$ cat config.mk
export PLATFORM = ihp-sg13g2
export DESIGN_NAME = instr_fetch_flat
export DESIGN_NICKNAME = d
export VERILOG_FILES = /design/src/rtl/instr_fetch_pkg.sv /design/src/rtl/instr_fetch_if.sv /design/src/rtl/instr_fetch.sv /design/src/flat_wrapper.sv
export SDC_FILE = /design/constraint.sdc
export NUM_CORES = 1
export LEC_CHECK = 0
export ABC_CLOCK_PERIOD_IN_PS = 1500
export BUFFER_PORTS_ARGS = -buffer_cell sg13g2_buf_4
export CAP_MARGIN = 20
export CORE_ASPECT_RATIO = 0.9
export CORE_MARGIN = 20
export CORE_UTILIZATION = 36
export DETAILED_ROUTE_END_ITERATION = 10
export PLACE_DENSITY_LB_ADDON = 0.08
export RECOVER_POWER = 50
export SLEW_MARGIN = 30
export SYNTH_ARGS = -nofsm -noshare
export SYNTH_HDL_FRONTEND = slang
export SYNTH_SLANG_ARGS = --single-unit
$ cat constraint.sdc
create_clock -name clk -period 1.5 [get_ports clk]
set_clock_uncertainty 0.1 [all_clocks]
set_input_delay 0.15 -clock clk [delete_from_list [all_inputs] [get_ports clk]]
set_output_delay 0.15 -clock clk [all_outputs]
set_load 0.02 [all_outputs]
$ cat src/rtl/instr_fetch_pkg.sv
// rtl/instr_fetch_pkg.sv - shared opcode, instruction-format and fetch FSM definitions
//
// Shared by the fetch unit, the instruction memory and the datapath decoder.
// Contents: instruction word layout {opcode[16:12], operand[11:0]}, opcode
// constants, fetch FSM state encoding and the branch-taken helper.
package instr_fetch_pkg;

  localparam int OPCODE_W  = 5;
  localparam int OPERAND_W = 12;

  typedef struct packed {
    logic [OPCODE_W-1:0]  opcode;
    logic [OPERAND_W-1:0] operand;
  } instr_t;

  // Control-flow opcodes the fetch unit acts on; everything else belongs to
  // the datapath decoder and is passed through untouched.
  localparam logic [OPCODE_W-1:0] OP_JPNZ  = 5'd24;
  localparam logic [OPCODE_W-1:0] OP_JMPZ  = 5'd26;
  localparam logic [OPCODE_W-1:0] OP_NOP   = 5'd28;
  localparam logic [OPCODE_W-1:0] OP_ENDOP = 5'd31;

  localparam logic [1:0] ST_IDLE = 2'd0;
  localparam logic [1:0] ST_RUN  = 2'd1;
  localparam logic [1:0] ST_HALT = 2'd2;

  // JPNZ jumps on a non-zero accumulator, JMPZ on a zero accumulator.
  function automatic logic is_taken_branch(input logic [OPCODE_W-1:0] op,
                                           input logic z);
    return ((op == OP_JPNZ) && !z) || ((op == OP_JMPZ) && z);
  endfunction

endpackage

$ cat src/rtl/instr_fetch_if.sv
// rtl/instr_fetch_if.sv - fetch unit bundle: control inputs, imem port, instruction output
//
// master: the fetch unit (drives imem_addr and the presented instruction)
// slave : the environment (datapath control + instruction memory)
//   start, stall, z_flag : control from the datapath
//   imem_addr / imem_data: instruction memory read, data one cycle after address
//   opcode, operand, instr_valid, pc, halted : presented instruction and status
interface instr_fetch_if
  import instr_fetch_pkg::*;
#(
  parameter int ADDR_W  = 11,
  parameter int INSTR_W = 17
);
  logic                 start;
  logic                 stall;
  logic                 z_flag;
  logic [ADDR_W-1:0]    imem_addr;
  logic [INSTR_W-1:0]   imem_data;
  logic [OPCODE_W-1:0]  opcode;
  logic [OPERAND_W-1:0] operand;
  logic                 instr_valid;
  logic [ADDR_W-1:0]    pc;
  logic                 halted;

  modport master (
    input  start, stall, z_flag, imem_data,
    output imem_addr, opcode, operand, instr_valid, pc, halted
  );

  modport slave (
    output start, stall, z_flag, imem_data,
    input  imem_addr, opcode, operand, instr_valid, pc, halted
  );
endinterface

$ cat src/rtl/instr_fetch.sv
// rtl/instr_fetch.sv - instruction fetch unit with branch resolve, stall replay and halt
//
// Ports:
//   clk, rstn          : clock, synchronous active-low reset
//   fif (master)       : start/stall/z_flag in, imem_addr out, imem_data in,
//                        opcode/operand/instr_valid/pc/halted out
//   instr_count[15:0]  : consumed-instruction counter, saturating
//                        (present only when IFETCH_PERF_EN is defined)
//
// Pipeline: fetch address (cycle A) -> memory data (A+1) -> presented (A+2).
module instr_fetch
  import instr_fetch_pkg::*;
#(
  parameter int ADDR_W  = 11,
  parameter int INSTR_W = 17
) (
  input  logic           clk,
  input  logic           rstn,
  instr_fetch_if.master  fif
`ifdef IFETCH_PERF_EN
  ,
  output logic [15:0]    instr_count
`endif
);

  logic [1:0]           state_q,    state_d;
  logic [ADDR_W-1:0]    fetch_pc_q, fetch_pc_d;  // address issued when not stalled
  logic [ADDR_W-1:0]    data_pc_q,  data_pc_d;   // address of the word on imem_data
  logic                 data_vld_q, data_vld_d;  // imem_data carries a wanted word
  logic [OPCODE_W-1:0]  opcode_q,   opcode_d;
  logic [OPERAND_W-1:0] operand_q,  operand_d;
  logic [ADDR_W-1:0]    pc_q,       pc_d;
  logic                 valid_q,    valid_d;
  logic                 halted_q,   halted_d;

  instr_t mem_word;
  logic   consume;
  logic   taken;
  logic   endop;

  assign mem_word = instr_t'(fif.imem_data);
  assign consume  = (state_q == ST_RUN) && valid_q && !fif.stall;
  assign endop    = consume && (opcode_q == OP_ENDOP);
  assign taken    = consume && is_taken_branch(opcode_q, fif.z_flag);

  always_comb begin
    state_d    = state_q;
    fetch_pc_d = fetch_pc_q;
    data_pc_d  = data_pc_q;
    data_vld_d = data_vld_q;
    opcode_d   = opcode_q;
    operand_d  = operand_q;
    pc_d       = pc_q;
    valid_d    = valid_q;
    halted_d   = halted_q;

    case (state_q)
      ST_RUN: begin
        // A stall freezes the whole pipeline; the memory replays data_pc_q.
        if (!fif.stall) begin
          if (endop) begin
            state_d    = ST_HALT;
            halted_d   = 1'b1;
            valid_d    = 1'b0;
            data_vld_d = 1'b0;
          end else if (taken) begin
            fetch_pc_d = operand_q[ADDR_W-1:0];
            data_vld_d = 1'b0;
            valid_d    = 1'b0;
          end else begin
            valid_d = data_vld_q;
            if (data_vld_q) begin
              opcode_d  = mem_word.opcode;
              operand_d = mem_word.operand;
              pc_d      = data_pc_q;
            end
            data_pc_d  = fetch_pc_q;
            data_vld_d = 1'b1;
            fetch_pc_d = ADDR_W'(fetch_pc_q + 1'b1);
          end
        end
      end
      default: begin
        if (fif.start) begin
          state_d    = ST_RUN;
          halted_d   = 1'b0;
          fetch_pc_d = '0;
          data_vld_d = 1'b0;
          valid_d    = 1'b0;
        end
      end
    endcase
  end

  always_ff @(posedge clk) begin
    if (!rstn) begin
      state_q    <= ST_IDLE;
      fetch_pc_q <= '0;
      data_pc_q  <= '0;
      data_vld_q <= 1'b0;
      opcode_q   <= '0;
      operand_q  <= '0;
      pc_q       <= '0;
      valid_q    <= 1'b0;
      halted_q   <= 1'b0;
    end else begin
      state_q    <= state_d;
      fetch_pc_q <= fetch_pc_d;
      data_pc_q  <= data_pc_d;
      data_vld_q <= data_vld_d;
      opcode_q   <= opcode_d;
      operand_q  <= operand_d;
      pc_q       <= pc_d;
      valid_q    <= valid_d;
      halted_q   <= halted_d;
    end
  end

  // While stalled, re-request the word already on imem_data so it is not lost.
  assign fif.imem_addr   = ((state_q == ST_RUN) && fif.stall) ? data_pc_q : fetch_pc_q;
  assign fif.opcode      = opcode_q;
  assign fif.operand     = operand_q;
  assign fif.instr_valid = valid_q;
  assign fif.pc          = pc_q;
  assign fif.halted      = halted_q;

`ifdef IFETCH_PERF_EN
  logic [15:0] count_q, count_d;

  always_comb begin
    count_d = count_q;
    if ((state_q != ST_RUN) && fif.start) begin
      count_d = '0;
    end else if (consume && (count_q != 16'hFFFF)) begin
      count_d = count_q + 16'd1;
    end
  end

  always_ff @(posedge clk) begin
    if (!rstn) begin
      count_q <= '0;
    end else begin
      count_q <= count_d;
    end
  end

  assign instr_count = count_q;
`endif

endmodule

$ cat src/flat_wrapper.sv
// flat-port wrapper written by rule: the top's interface ports become plain ports
module instr_fetch_flat import instr_fetch_pkg::*;
#(
  parameter int ADDR_W  = 11,
  parameter int INSTR_W = 17
)
  (clk, rstn, fif_start, fif_stall, fif_z_flag, fif_imem_data, fif_imem_addr, fif_opcode, fif_operand, fif_instr_valid, fif_pc, fif_halted);
  instr_fetch_if #(.ADDR_W(ADDR_W), .INSTR_W(INSTR_W)) fif_i ();
  input  logic clk;
  input  logic rstn;
  input wire logic [$bits(fif_i.start)-1:0] fif_start;
  input wire logic [$bits(fif_i.stall)-1:0] fif_stall;
  input wire logic [$bits(fif_i.z_flag)-1:0] fif_z_flag;
  input wire logic [$bits(fif_i.imem_data)-1:0] fif_imem_data;
  output wire logic [$bits(fif_i.imem_addr)-1:0] fif_imem_addr;
  output wire logic [$bits(fif_i.opcode)-1:0] fif_opcode;
  output wire logic [$bits(fif_i.operand)-1:0] fif_operand;
  output wire logic [$bits(fif_i.instr_valid)-1:0] fif_instr_valid;
  output wire logic [$bits(fif_i.pc)-1:0] fif_pc;
  output wire logic [$bits(fif_i.halted)-1:0] fif_halted;
  assign fif_i.start = fif_start;
  assign fif_i.stall = fif_stall;
  assign fif_i.z_flag = fif_z_flag;
  assign fif_i.imem_data = fif_imem_data;
  assign fif_imem_addr = fif_i.imem_addr;
  assign fif_opcode = fif_i.opcode;
  assign fif_operand = fif_i.operand;
  assign fif_instr_valid = fif_i.instr_valid;
  assign fif_pc = fif_i.pc;
  assign fif_halted = fif_i.halted;
  instr_fetch #(.ADDR_W(ADDR_W), .INSTR_W(INSTR_W)) u_core (.clk(clk), .rstn(rstn), .fif(fif_i));
endmodule
==> results of run 1 <==
-- worst max-delay path, cell delays in order, from the launching register on --
cell	delay, ns
dfrbpq_1	0.21
nor2b_2	0.17
nand2b_1	0.12
buf_1	0.13
a21o_1	0.22
nor3_1	0.16
a21oi_1	0.06
a21oi_1	0.08
-- area by class of cell --
class	instances	area share
Sequential cell	54	0.394
Multi-Input combinational cell	230	0.319
Timing Repair Buffer	114	0.205
Tie cell	54	0.0584
Clock buffer	9	0.0195
Inverter	3	0.00243
Clock inverter	2	0.00162
-- through the flow --
stage	total power [mW]	std cells
3_3_place_gp	2.14	435
6_report	2.68	466
5_1_grt	2.77	466
2_1_floorplan	2.07	360
4_1_cts	2.71	464
3_5_place_dp	2.14	435
-- sequential cells by signal (all words and copies together) (netlist names) --
signal	flops
u_core.data_vld_q	1
u_core.fif.instr_valid	1
u_core.fetch_pc_q	11
u_core.data_pc_q	11
u_core.fif.operand	12
u_core.fif.pc	11
u_core.fif.opcode	5
u_core.state_q	2
-- logic make-up after synthesis --
kind of cell	synth area share
other cells	0.00143
mux	0.0428
flops	0.520
simple gates	0.224
xor+xnor	0.00285
compound gates	0.153
buf+inv	0.0567
-- synthesized netlist by cell type (all sizes together), types with 2 or more instances --
library cell,number,area [sq um]
nand2,89,686
nand4,2,21.8
nand2b,7,68.9
and2,8,72.6
a21o,5,63.5
o21ai,14,127
and3,2,25.4
nor2b,2,21.8
buf,19,272
a22oi,8,86.8
nand3,8,72.6
mux2,12,218
dfrbpq,54,2650
nor3,7,70.8
nor2,8,61.7
a21oi,53,486
inv,3,16.3
-- power by group through the flow --
stage / Combinational (mW) / Clock [mW] / Sequential [mW]
floorplan: 0.0827 / 0 / 1.99
global placement: 0.155 / 0 / 1.99
detailed placement: 0.156 / 0 / 1.99
CTS: 0.185 / 0.568 / 1.95
global route: 0.200 / 0.618 / 1.95
finish: 0.181 / 0.545 / 1.95
-- routing by layer --
metal | wire (microns) | track usage | part of all wire | vias to the layer above
Metal1 | - | - | - | 1357
Metal2 | 6090 | 0.153 | 0.55 | 1070
Metal3 | 4770 | 0.0977 | 0.43 | 22
Metal4 | 131 | 0 | 0.012 | 0
Metal5 | 0 | 0 | 0 | -
-- how the worst max path moves through the flow --
stage / start / end / slack, ns / depth (start not counted)
3_3_place_gp: u_core.state_q[1] / u_core.fetch_pc_q[8] / 0.15 / 6
5_1_grt: u_core.state_q[1] / u_core.fetch_pc_q[8] / 0.02 / 7
3_5_place_dp: u_core.state_q[1] / u_core.fetch_pc_q[8] / 0.14 / 7
2_1_floorplan: u_core.fif.opcode[1] / u_core.fif.pc[9] / 0.22 / 9
4_1_cts: u_core.state_q[0] / fif_imem_addr[8] / 0.04 / 5
6_report: u_core.state_q[0] / u_core.fetch_pc_q[4] / 0.13 / 7
-- timing repair --
action,CTS,global route
pin swaps,0,1
hold buffers,18,1
resized for setup,1,3
gates cloned,0,0
endpoints found under the hold margin,18,1
setup buffers,0,1
endpoints found under the setup margin,6,20
==> impl_metrics.tcl, run 1 <==
set metrics [dict create \
    status "finished, final reports clean" \
    max_freq_mhz 730 \
    post-place-ws_ns 0.141 \
    cts-root-buf "buf_4" \
    arrival_ns 1.39 \
    whs_path_depth 5 \
    clkPwrFrac 0.203 \
    rows 29 \
    drv_cap 0 \
    first_global_vias 2619 \
    min_period_ns 1.37 \
    die_h_microns 153 \
    hold_viol_final 0 \
    ios 63 \
    path_clk_slew_ns 0.06 \
    crit_path_max_fanout 7 \
    required_ns 1.52 \
    drive_above_1_share 0.146 \
    antenna_found_initial 0 \
    min_period_over_period 0.913 \
    synth_flop_cell "dfrbpq_1" \
    r2r_start "u_core.state_q[0]" \
    grt_first_pass_wirelength_microns 17400 \
    ys_seq_elements 54 \
    drc 0 \
    vias 2449 \
    rsz0062_at_grt "false" \
    syn_avg_cell_area_sq_um 16.6 \
    drv_fanout 0 \
    rrSetupSlack_ns 0.13 \
    synth_cell_type_count 32 \
    netSwitchingPower_mw 0.413 \
    rr_worst_depth 7 \
    pwr-share-seq 0.729 \
    whs_ns 0.160 \
    cts_tree "done" \
    cts_buffer_depth 2 \
    switching_share 0.154 \
    multi_input_area_sq_um 2140 \
    start_kind "flip-flop" \
    htreeDepth 3 \
    hp-class "in2reg" \
    final_common_cell "nand2_1" \
    place.gp.congestion 0.493 \
    p_leak_nw 465 \
    endpoint_kind "flip-flop" \
    die_x_microns 165 \
    core_sq_um 13700 \
    cts_sinks 54 \
    routed_wl_microns 11000 \
    worst_pin_slew_ns 0.319 \
    internal_power_mw 2.27 \
    wire_per_inst_microns 23.6 \
    dp_hpwl_microns 8640 \
    peakVddDrop_v 0.00666 \
    n_fill_cell 834 \
    die_area_sq_um 25300 \
    hold_path_end "u_core.data_pc_q[10]" \
    grt-ovfl-total 0 \
    syn_inst 307 \
    cts_buffers 9 \
    drv_slew 0 \
    min_from "fif_stall" \
    r2r_end "u_core.fetch_pc_q[4]" \
    final_util 0.491 \
    drtIter0Drc 149 \
    final_cell_mix "nand2_1, dfrbpq_1, tiehi" \
    firstDrtPassIters 4 \
    register_area_sq_um 2650 \
    grt.total_usage 0.0613 \
    vias_per_cell 5.26 \
    pwr-share-comb 0.068 \
    fin_area_sq_um 6710 \
    io_buffers 62 \
    antenna_left 0 \
    synthToLayoutAreaGrowth_pct 31.9 \
    path_class "reg2reg" \
    tns_ns 0 \
    synth_warnings 1 \
    clock_latency_ns 0.24 \
    setup_ws_ns 0.131 \
    nets 488 \
    powerDensity_nw_per_um2 399 \
    grt_max_degree 9 \
    synth.cell_area_sq_um 5090 \
    slew-limit-headroom 0.873 \
    tap_cells 0 \
    place_area_sq_um 6480 \
    synth_seq_area_share 0.520 \
    setup_viol 0 \
    start_util 0.372 \
    diodes 0 \
]
(Power assumes the default switching activity.)
==> run 2, diff against run 1 <==
- ABC_AREA: unset -> 0
- ABC_CLOCK_PERIOD_IN_PS: 1500 -> unset
- CELL_PAD_IN_SITES_DETAIL_PLACEMENT: unset -> 1
- CELL_PAD_IN_SITES_GLOBAL_PLACEMENT: unset -> 1
==> impl_metrics.tcl, run 2 (synthesis results as in run 1) <==
set metrics [dict create \
    path_clk_slew_ns 0.05 \
    drive_above_1_share 0.134 \
    die_h_microns 153 \
    post-place-ws_ns 0.0698 \
    htreeDepth 3 \
    min_period_ns 1.40 \
    dp_hpwl_microns 9330 \
    die_x_microns 165 \
    r2r_end "u_core.fetch_pc_q[8]" \
    drv_slew 0 \
    setup_ws_ns 0.0990 \
    rrSetupSlack_ns 0.1 \
    drtIter0Drc 98 \
    cts_buffers 9 \
    first_global_vias 2708 \
    core_sq_um 13700 \
    nets 491 \
    rows 29 \
    slowest_stage "and2_1" \
    cts_sinks 54 \
    status "finished, final reports clean" \
    routed_wl_microns 11700 \
    max_freq_mhz 714 \
    antenna_found_initial 0 \
    worst_pin_slew_ns 0.344 \
    final_common_cell "nand2_1" \
    cts_buffer_depth 2 \
    firstDrtPassIters 4 \
    die_area_sq_um 25300 \
    crit_path_start "u_core.fif.instr_valid" \
    ios 63 \
    powerDensity_nw_per_um2 403 \
    tns_ns 0 \
    antenna_left 0 \
    grt-ovfl-total 0 \
    vias_per_cell 5.27 \
    final_cell_mix "nand2_1, buf_1, dfrbpq_1, tiehi, a21oi_1" \
    hp-class "in2reg" \
    largest_reg_flops 12 \
    start_util 0.372 \
    p_leak_nw 430 \
    drc 0 \
    tap_cells 0 \
    clock_latency_ns 0.23 \
    cp-endpoint "u_core.fetch_pc_q[8]" \
    grt.total_usage 0.0637 \
    peakVddDrop_v 0.00587 \
    rsz0062_at_grt "false" \
    required_ns 1.51 \
    wire_per_inst_microns 25.0 \
    r2r_start "u_core.fif.instr_valid" \
    drv_fanout 0 \
    cts_tree "done" \
    crit_path_max_fanout 8 \
    rr_worst_depth 7 \
    synthToLayoutAreaGrowth_pct 30.1 \
    hold_viol_final 0 \
    vias 2472 \
    whs_ns 0.0376 \
    grt_first_pass_wirelength_microns 18300 \
    cp_cell_sequence "nand2_1, nor3_2, and2_1, buf_1, nor4_1, a21oi_1, o21ai_1" \
    diodes 0 \
    min_period_over_period 0.934 \
    slew-limit-headroom 0.863 \
    cts-root-buf "buf_4" \
    grt_max_degree 9 \
    io_buffers 62 \
    cp_slowest_stage_delay_ns 0.22 \
    arrival_ns 1.41 \
    path_class "reg2reg" \
    drv_cap 0 \
    endpoint_kind "flip-flop" \
    start_kind "flip-flop" \
    setup_viol 0 \
    place.gp.congestion 0.489 \
]
## run 2: cell count changes in the layout (fill, tap and decap cells not counted), sizes merged
| cell | previous run | this run |
|---|---|---|
| dlygate4sd3 | 19 | 18 |
| buf | 104 | 108 |
## run 2: final cells by class
| type | instances | area (sq um) |
|---|---|---|
| inverters | 3 | 16.3 |
| flip-flops and latches | 54 | 2650 |
| clock inverters | 2 | 10.9 |
| tie cells | 54 | 392 |
| fillers | 969 | 7060 |
| clock buffers | 9 | 131 |
| multi-input cells | 230 | 2150 |
| repair buffers | 117 | 1280 |
## run 2: worst min-delay path by stage
stage,slack [ns],to,startpoint,cells past startpoint
after floorplan,0.15,u_core.fif.opcode[0],fif_imem_data[12],2
after global placement,0.19,u_core.fif.pc[9],u_core.fif.pc[9],2
after detailed placement,0.19,u_core.fif.operand[11],u_core.fif.operand[11],2
after CTS,0.03,u_core.state_q[0],fif_start,3
after global routing,0.02,u_core.state_q[0],fif_start,3
final,0.04,u_core.state_q[0],fif_start,3
## run 2: per-layer routing
metal	share of wire	track usage	wire [microns]
Metal4	0.011	0	128
Metal3	0.44	0.0998	5100
Metal2	0.55	0.161	6480
Metal5	0	0	0
## run 2: report_power, final
group / internal, mW / total, mW / switching (mW)
clock network: 0.226 / 0.538 / 0.311
logic: 0.0886 / 0.177 / 0.0883
registers: 1.95 / 1.96 / 0.00693
total: 2.26 / 2.67 / 0.407
## run 2: stage by stage
step           cell area (sq um)  std cells  total power [mW]  utilization
3_5_place_dp                6400        437              2.14        0.468
6_report                    6620        469              2.67        0.484
2_1_floorplan               5480        360              2.07            -
5_1_grt                     6620        469              2.77        0.484
3_3_place_gp                6400        437              2.13        0.468
4_1_cts                     6830        466              2.70        0.499
## run 2: timing repair
action	in CTS	in global routing
endpoints found under the hold margin	18	0
gates resized for setup	1	4
pin swaps	0	1
setup buffers	0	3
endpoints found under the setup margin	2	25
hold buffers	18	0
## run 2: critical path, delay by kind of cell (launching register included)
kind                   cells  cell delay, ns
AOI/OAI and AO/OA          2            0.14
buffers and inverters      1            0.21
DFF                        1            0.20
and+or+nand+nor            4            0.62
==> run 3, diff against run 2 <==
- CELL_PAD_IN_SITES_DETAIL_PLACEMENT: 1 -> unset
- CELL_PAD_IN_SITES_GLOBAL_PLACEMENT: 1 -> unset
- CTS_BUF_LIST: unset -> sg13g2_buf_8
==> impl_metrics.tcl, run 3 (synthesis results as in run 1) <==
set metrics [dict create \
    slew-limit-headroom 0.872 \
    hp-class "in2reg" \
    max_freq_mhz 736 \
    grt_first_pass_wirelength_microns 17300 \
    vias 2371 \
    min_period_ns 1.36 \
    diodes 0 \
    endpoint_kind "flip-flop" \
    rows 29 \
    wire_per_inst_microns 24.4 \
    io_buffers 62 \
    worst_pin_slew_ns 0.322 \
    setup_ws_ns 0.141 \
    drtIter0Drc 96 \
    hold_viol_final 0 \
    metal2_length_microns 6070 \
    crit_path_max_fanout 8 \
    cts_buffer_depth 2 \
    path_class "reg2reg" \
    crit_path_start "u_core.state_q[1]" \
    first_global_vias 2570 \
    nets 469 \
    htreeDepth 3 \
    peakVddDrop_v 0.00777 \
    grt.total_usage 0.0613 \
    cts_buffers 9 \
    ios 63 \
    rrSetupSlack_ns 0.14 \
    cts_sinks 54 \
    vias_per_cell 5.30 \
    required_ns 1.45 \
    post-place-ws_ns 0.141 \
    start_util 0.372 \
    drive_above_1_share 0.152 \
    whs_path_depth 3 \
    tap_cells 0 \
    start_kind "flip-flop" \
    final_cell_mix "nand2_1, dfrbpq_1, tiehi" \
    status "finished, final reports clean" \
    final_common_cell "nand2_1" \
    hold_path_end "u_core.fif.operand[4]" \
    r2r_end "u_core.data_pc_q[8]" \
    routed_wl_microns 10900 \
    powerDensity_nw_per_um2 450 \
    min_from "fif_imem_data[4]" \
    p_leak_nw 474 \
    cts_tree "done" \
    arrival_ns 1.31 \
    antenna_found_initial 0 \
    metal3_length_microns 4700 \
    drv_fanout 0 \
    firstDrtPassIters 4 \
    drc 0 \
    multi_input_area_sq_um 2140 \
    rsz0062_at_grt "false" \
    route.metal4.wl_microns 154 \
    grt_max_degree 9 \
    place.gp.congestion 0.493 \
    die_area_sq_um 25300 \
    clock_latency_ns 0.18 \
    r2r_start "u_core.state_q[1]" \
    path_clk_slew_ns 0.03 \
    die_h_microns 153 \
    die_x_microns 165 \
    setup_viol 0 \
    min_period_over_period 0.906 \
    whs_ns 0.0340 \
    fin_total_pwr_mw 2.92 \
    drv_cap 0 \
    grt-ovfl-total 0 \
    core_sq_um 13700 \
    antenna_left 0 \
    synthToLayoutAreaGrowth_pct 27.5 \
    dp_hpwl_microns 8640 \
    largest_reg_flops 12 \
    tns_ns 0 \
    register_area_sq_um 2650 \
    drv_slew 0 \
    rr_worst_depth 7 \
    cts-root-buf "buf_8" \
    n_fill_cell 851 \
]
-- run 3: cell types whose count changed in the layout (fill, tap and decap cells not counted), moves of 9 or more --
| cell | previous run | this run |
|---|---|---|
| dlygate4sd3_1 | 18 | 0 |
| buf_1 | 61 | 50 |
| buf_8 | 1 | 17 |
| buf_4 | 43 | 34 |
-- run 3: what timing repair did --
action	4_1_cts	5_1_grt
hold buffers	0	0
endpoints found under the setup margin	0	3
resized for setup	0	1
setup buffers	0	1
-- run 3: how the worst max path moves through the flow --
stage | cells past startpoint | slack [ns] | end
detailed placement | 7 | 0.14 | u_core.fetch_pc_q[8]
global placement | 6 | 0.15 | u_core.fetch_pc_q[8]
floorplan | 9 | 0.22 | u_core.fif.pc[9]
global route | 6 | 0.03 | u_core.data_pc_q[6]
finish | 7 | 0.14 | u_core.data_pc_q[8]
CTS | 5 | 0.06 | fif_imem_addr[10]
-- run 3: power breakdown --
| part | internal, mW | switching, mW |
|---|---|---|
| Sequential | 1.96 | 0.00549 |
| Clock | 0.446 | 0.360 |
| Combinational | 0.0661 | 0.0846 |
-- run 3: per-stage QoR --
| stage | cell area (sq um) | utilization | cells |
|---|---|---|---|
| after floorplan | 5480 | - | 360 |
| after global placement | 6480 | 0.474 | 435 |
| after detailed placement | 6480 | 0.474 | 435 |
| after CTS | 6710 | 0.490 | 446 |
| after global routing | 6490 | 0.474 | 447 |
| final | 6490 | 0.474 | 447 |
-- run 3: area by class of cell --
| type | instances | area share |
|---|---|---|
| timing repair buffer | 95 | 0.165 |
| clock inverter | 2 | 0.00168 |
| sequential | 54 | 0.408 |
| inverter | 3 | 0.00252 |
| tie | 54 | 0.0604 |
| clock buffer | 9 | 0.0327 |
| multi-input combinational | 230 | 0.330 |
-- run 3: metal layers --
layer,part of all wire,up-vias,GRT usage
Metal1,-,1319,-
Metal2,0.56,1027,0.153
Metal3,0.43,25,0.0977
Metal4,0.014,0,0
Metal5,0,-,0
-- run 3: critical path, cell delays in order (launching register included) --
cell and delay, ns:
dfrbpq_1 0.21, nand2b_1 0.14, nor3_2 0.13, buf_8 0.11, a21o_1 0.21, buf_2 0.18, nand2_1 0.08, a21oi_1 0.08
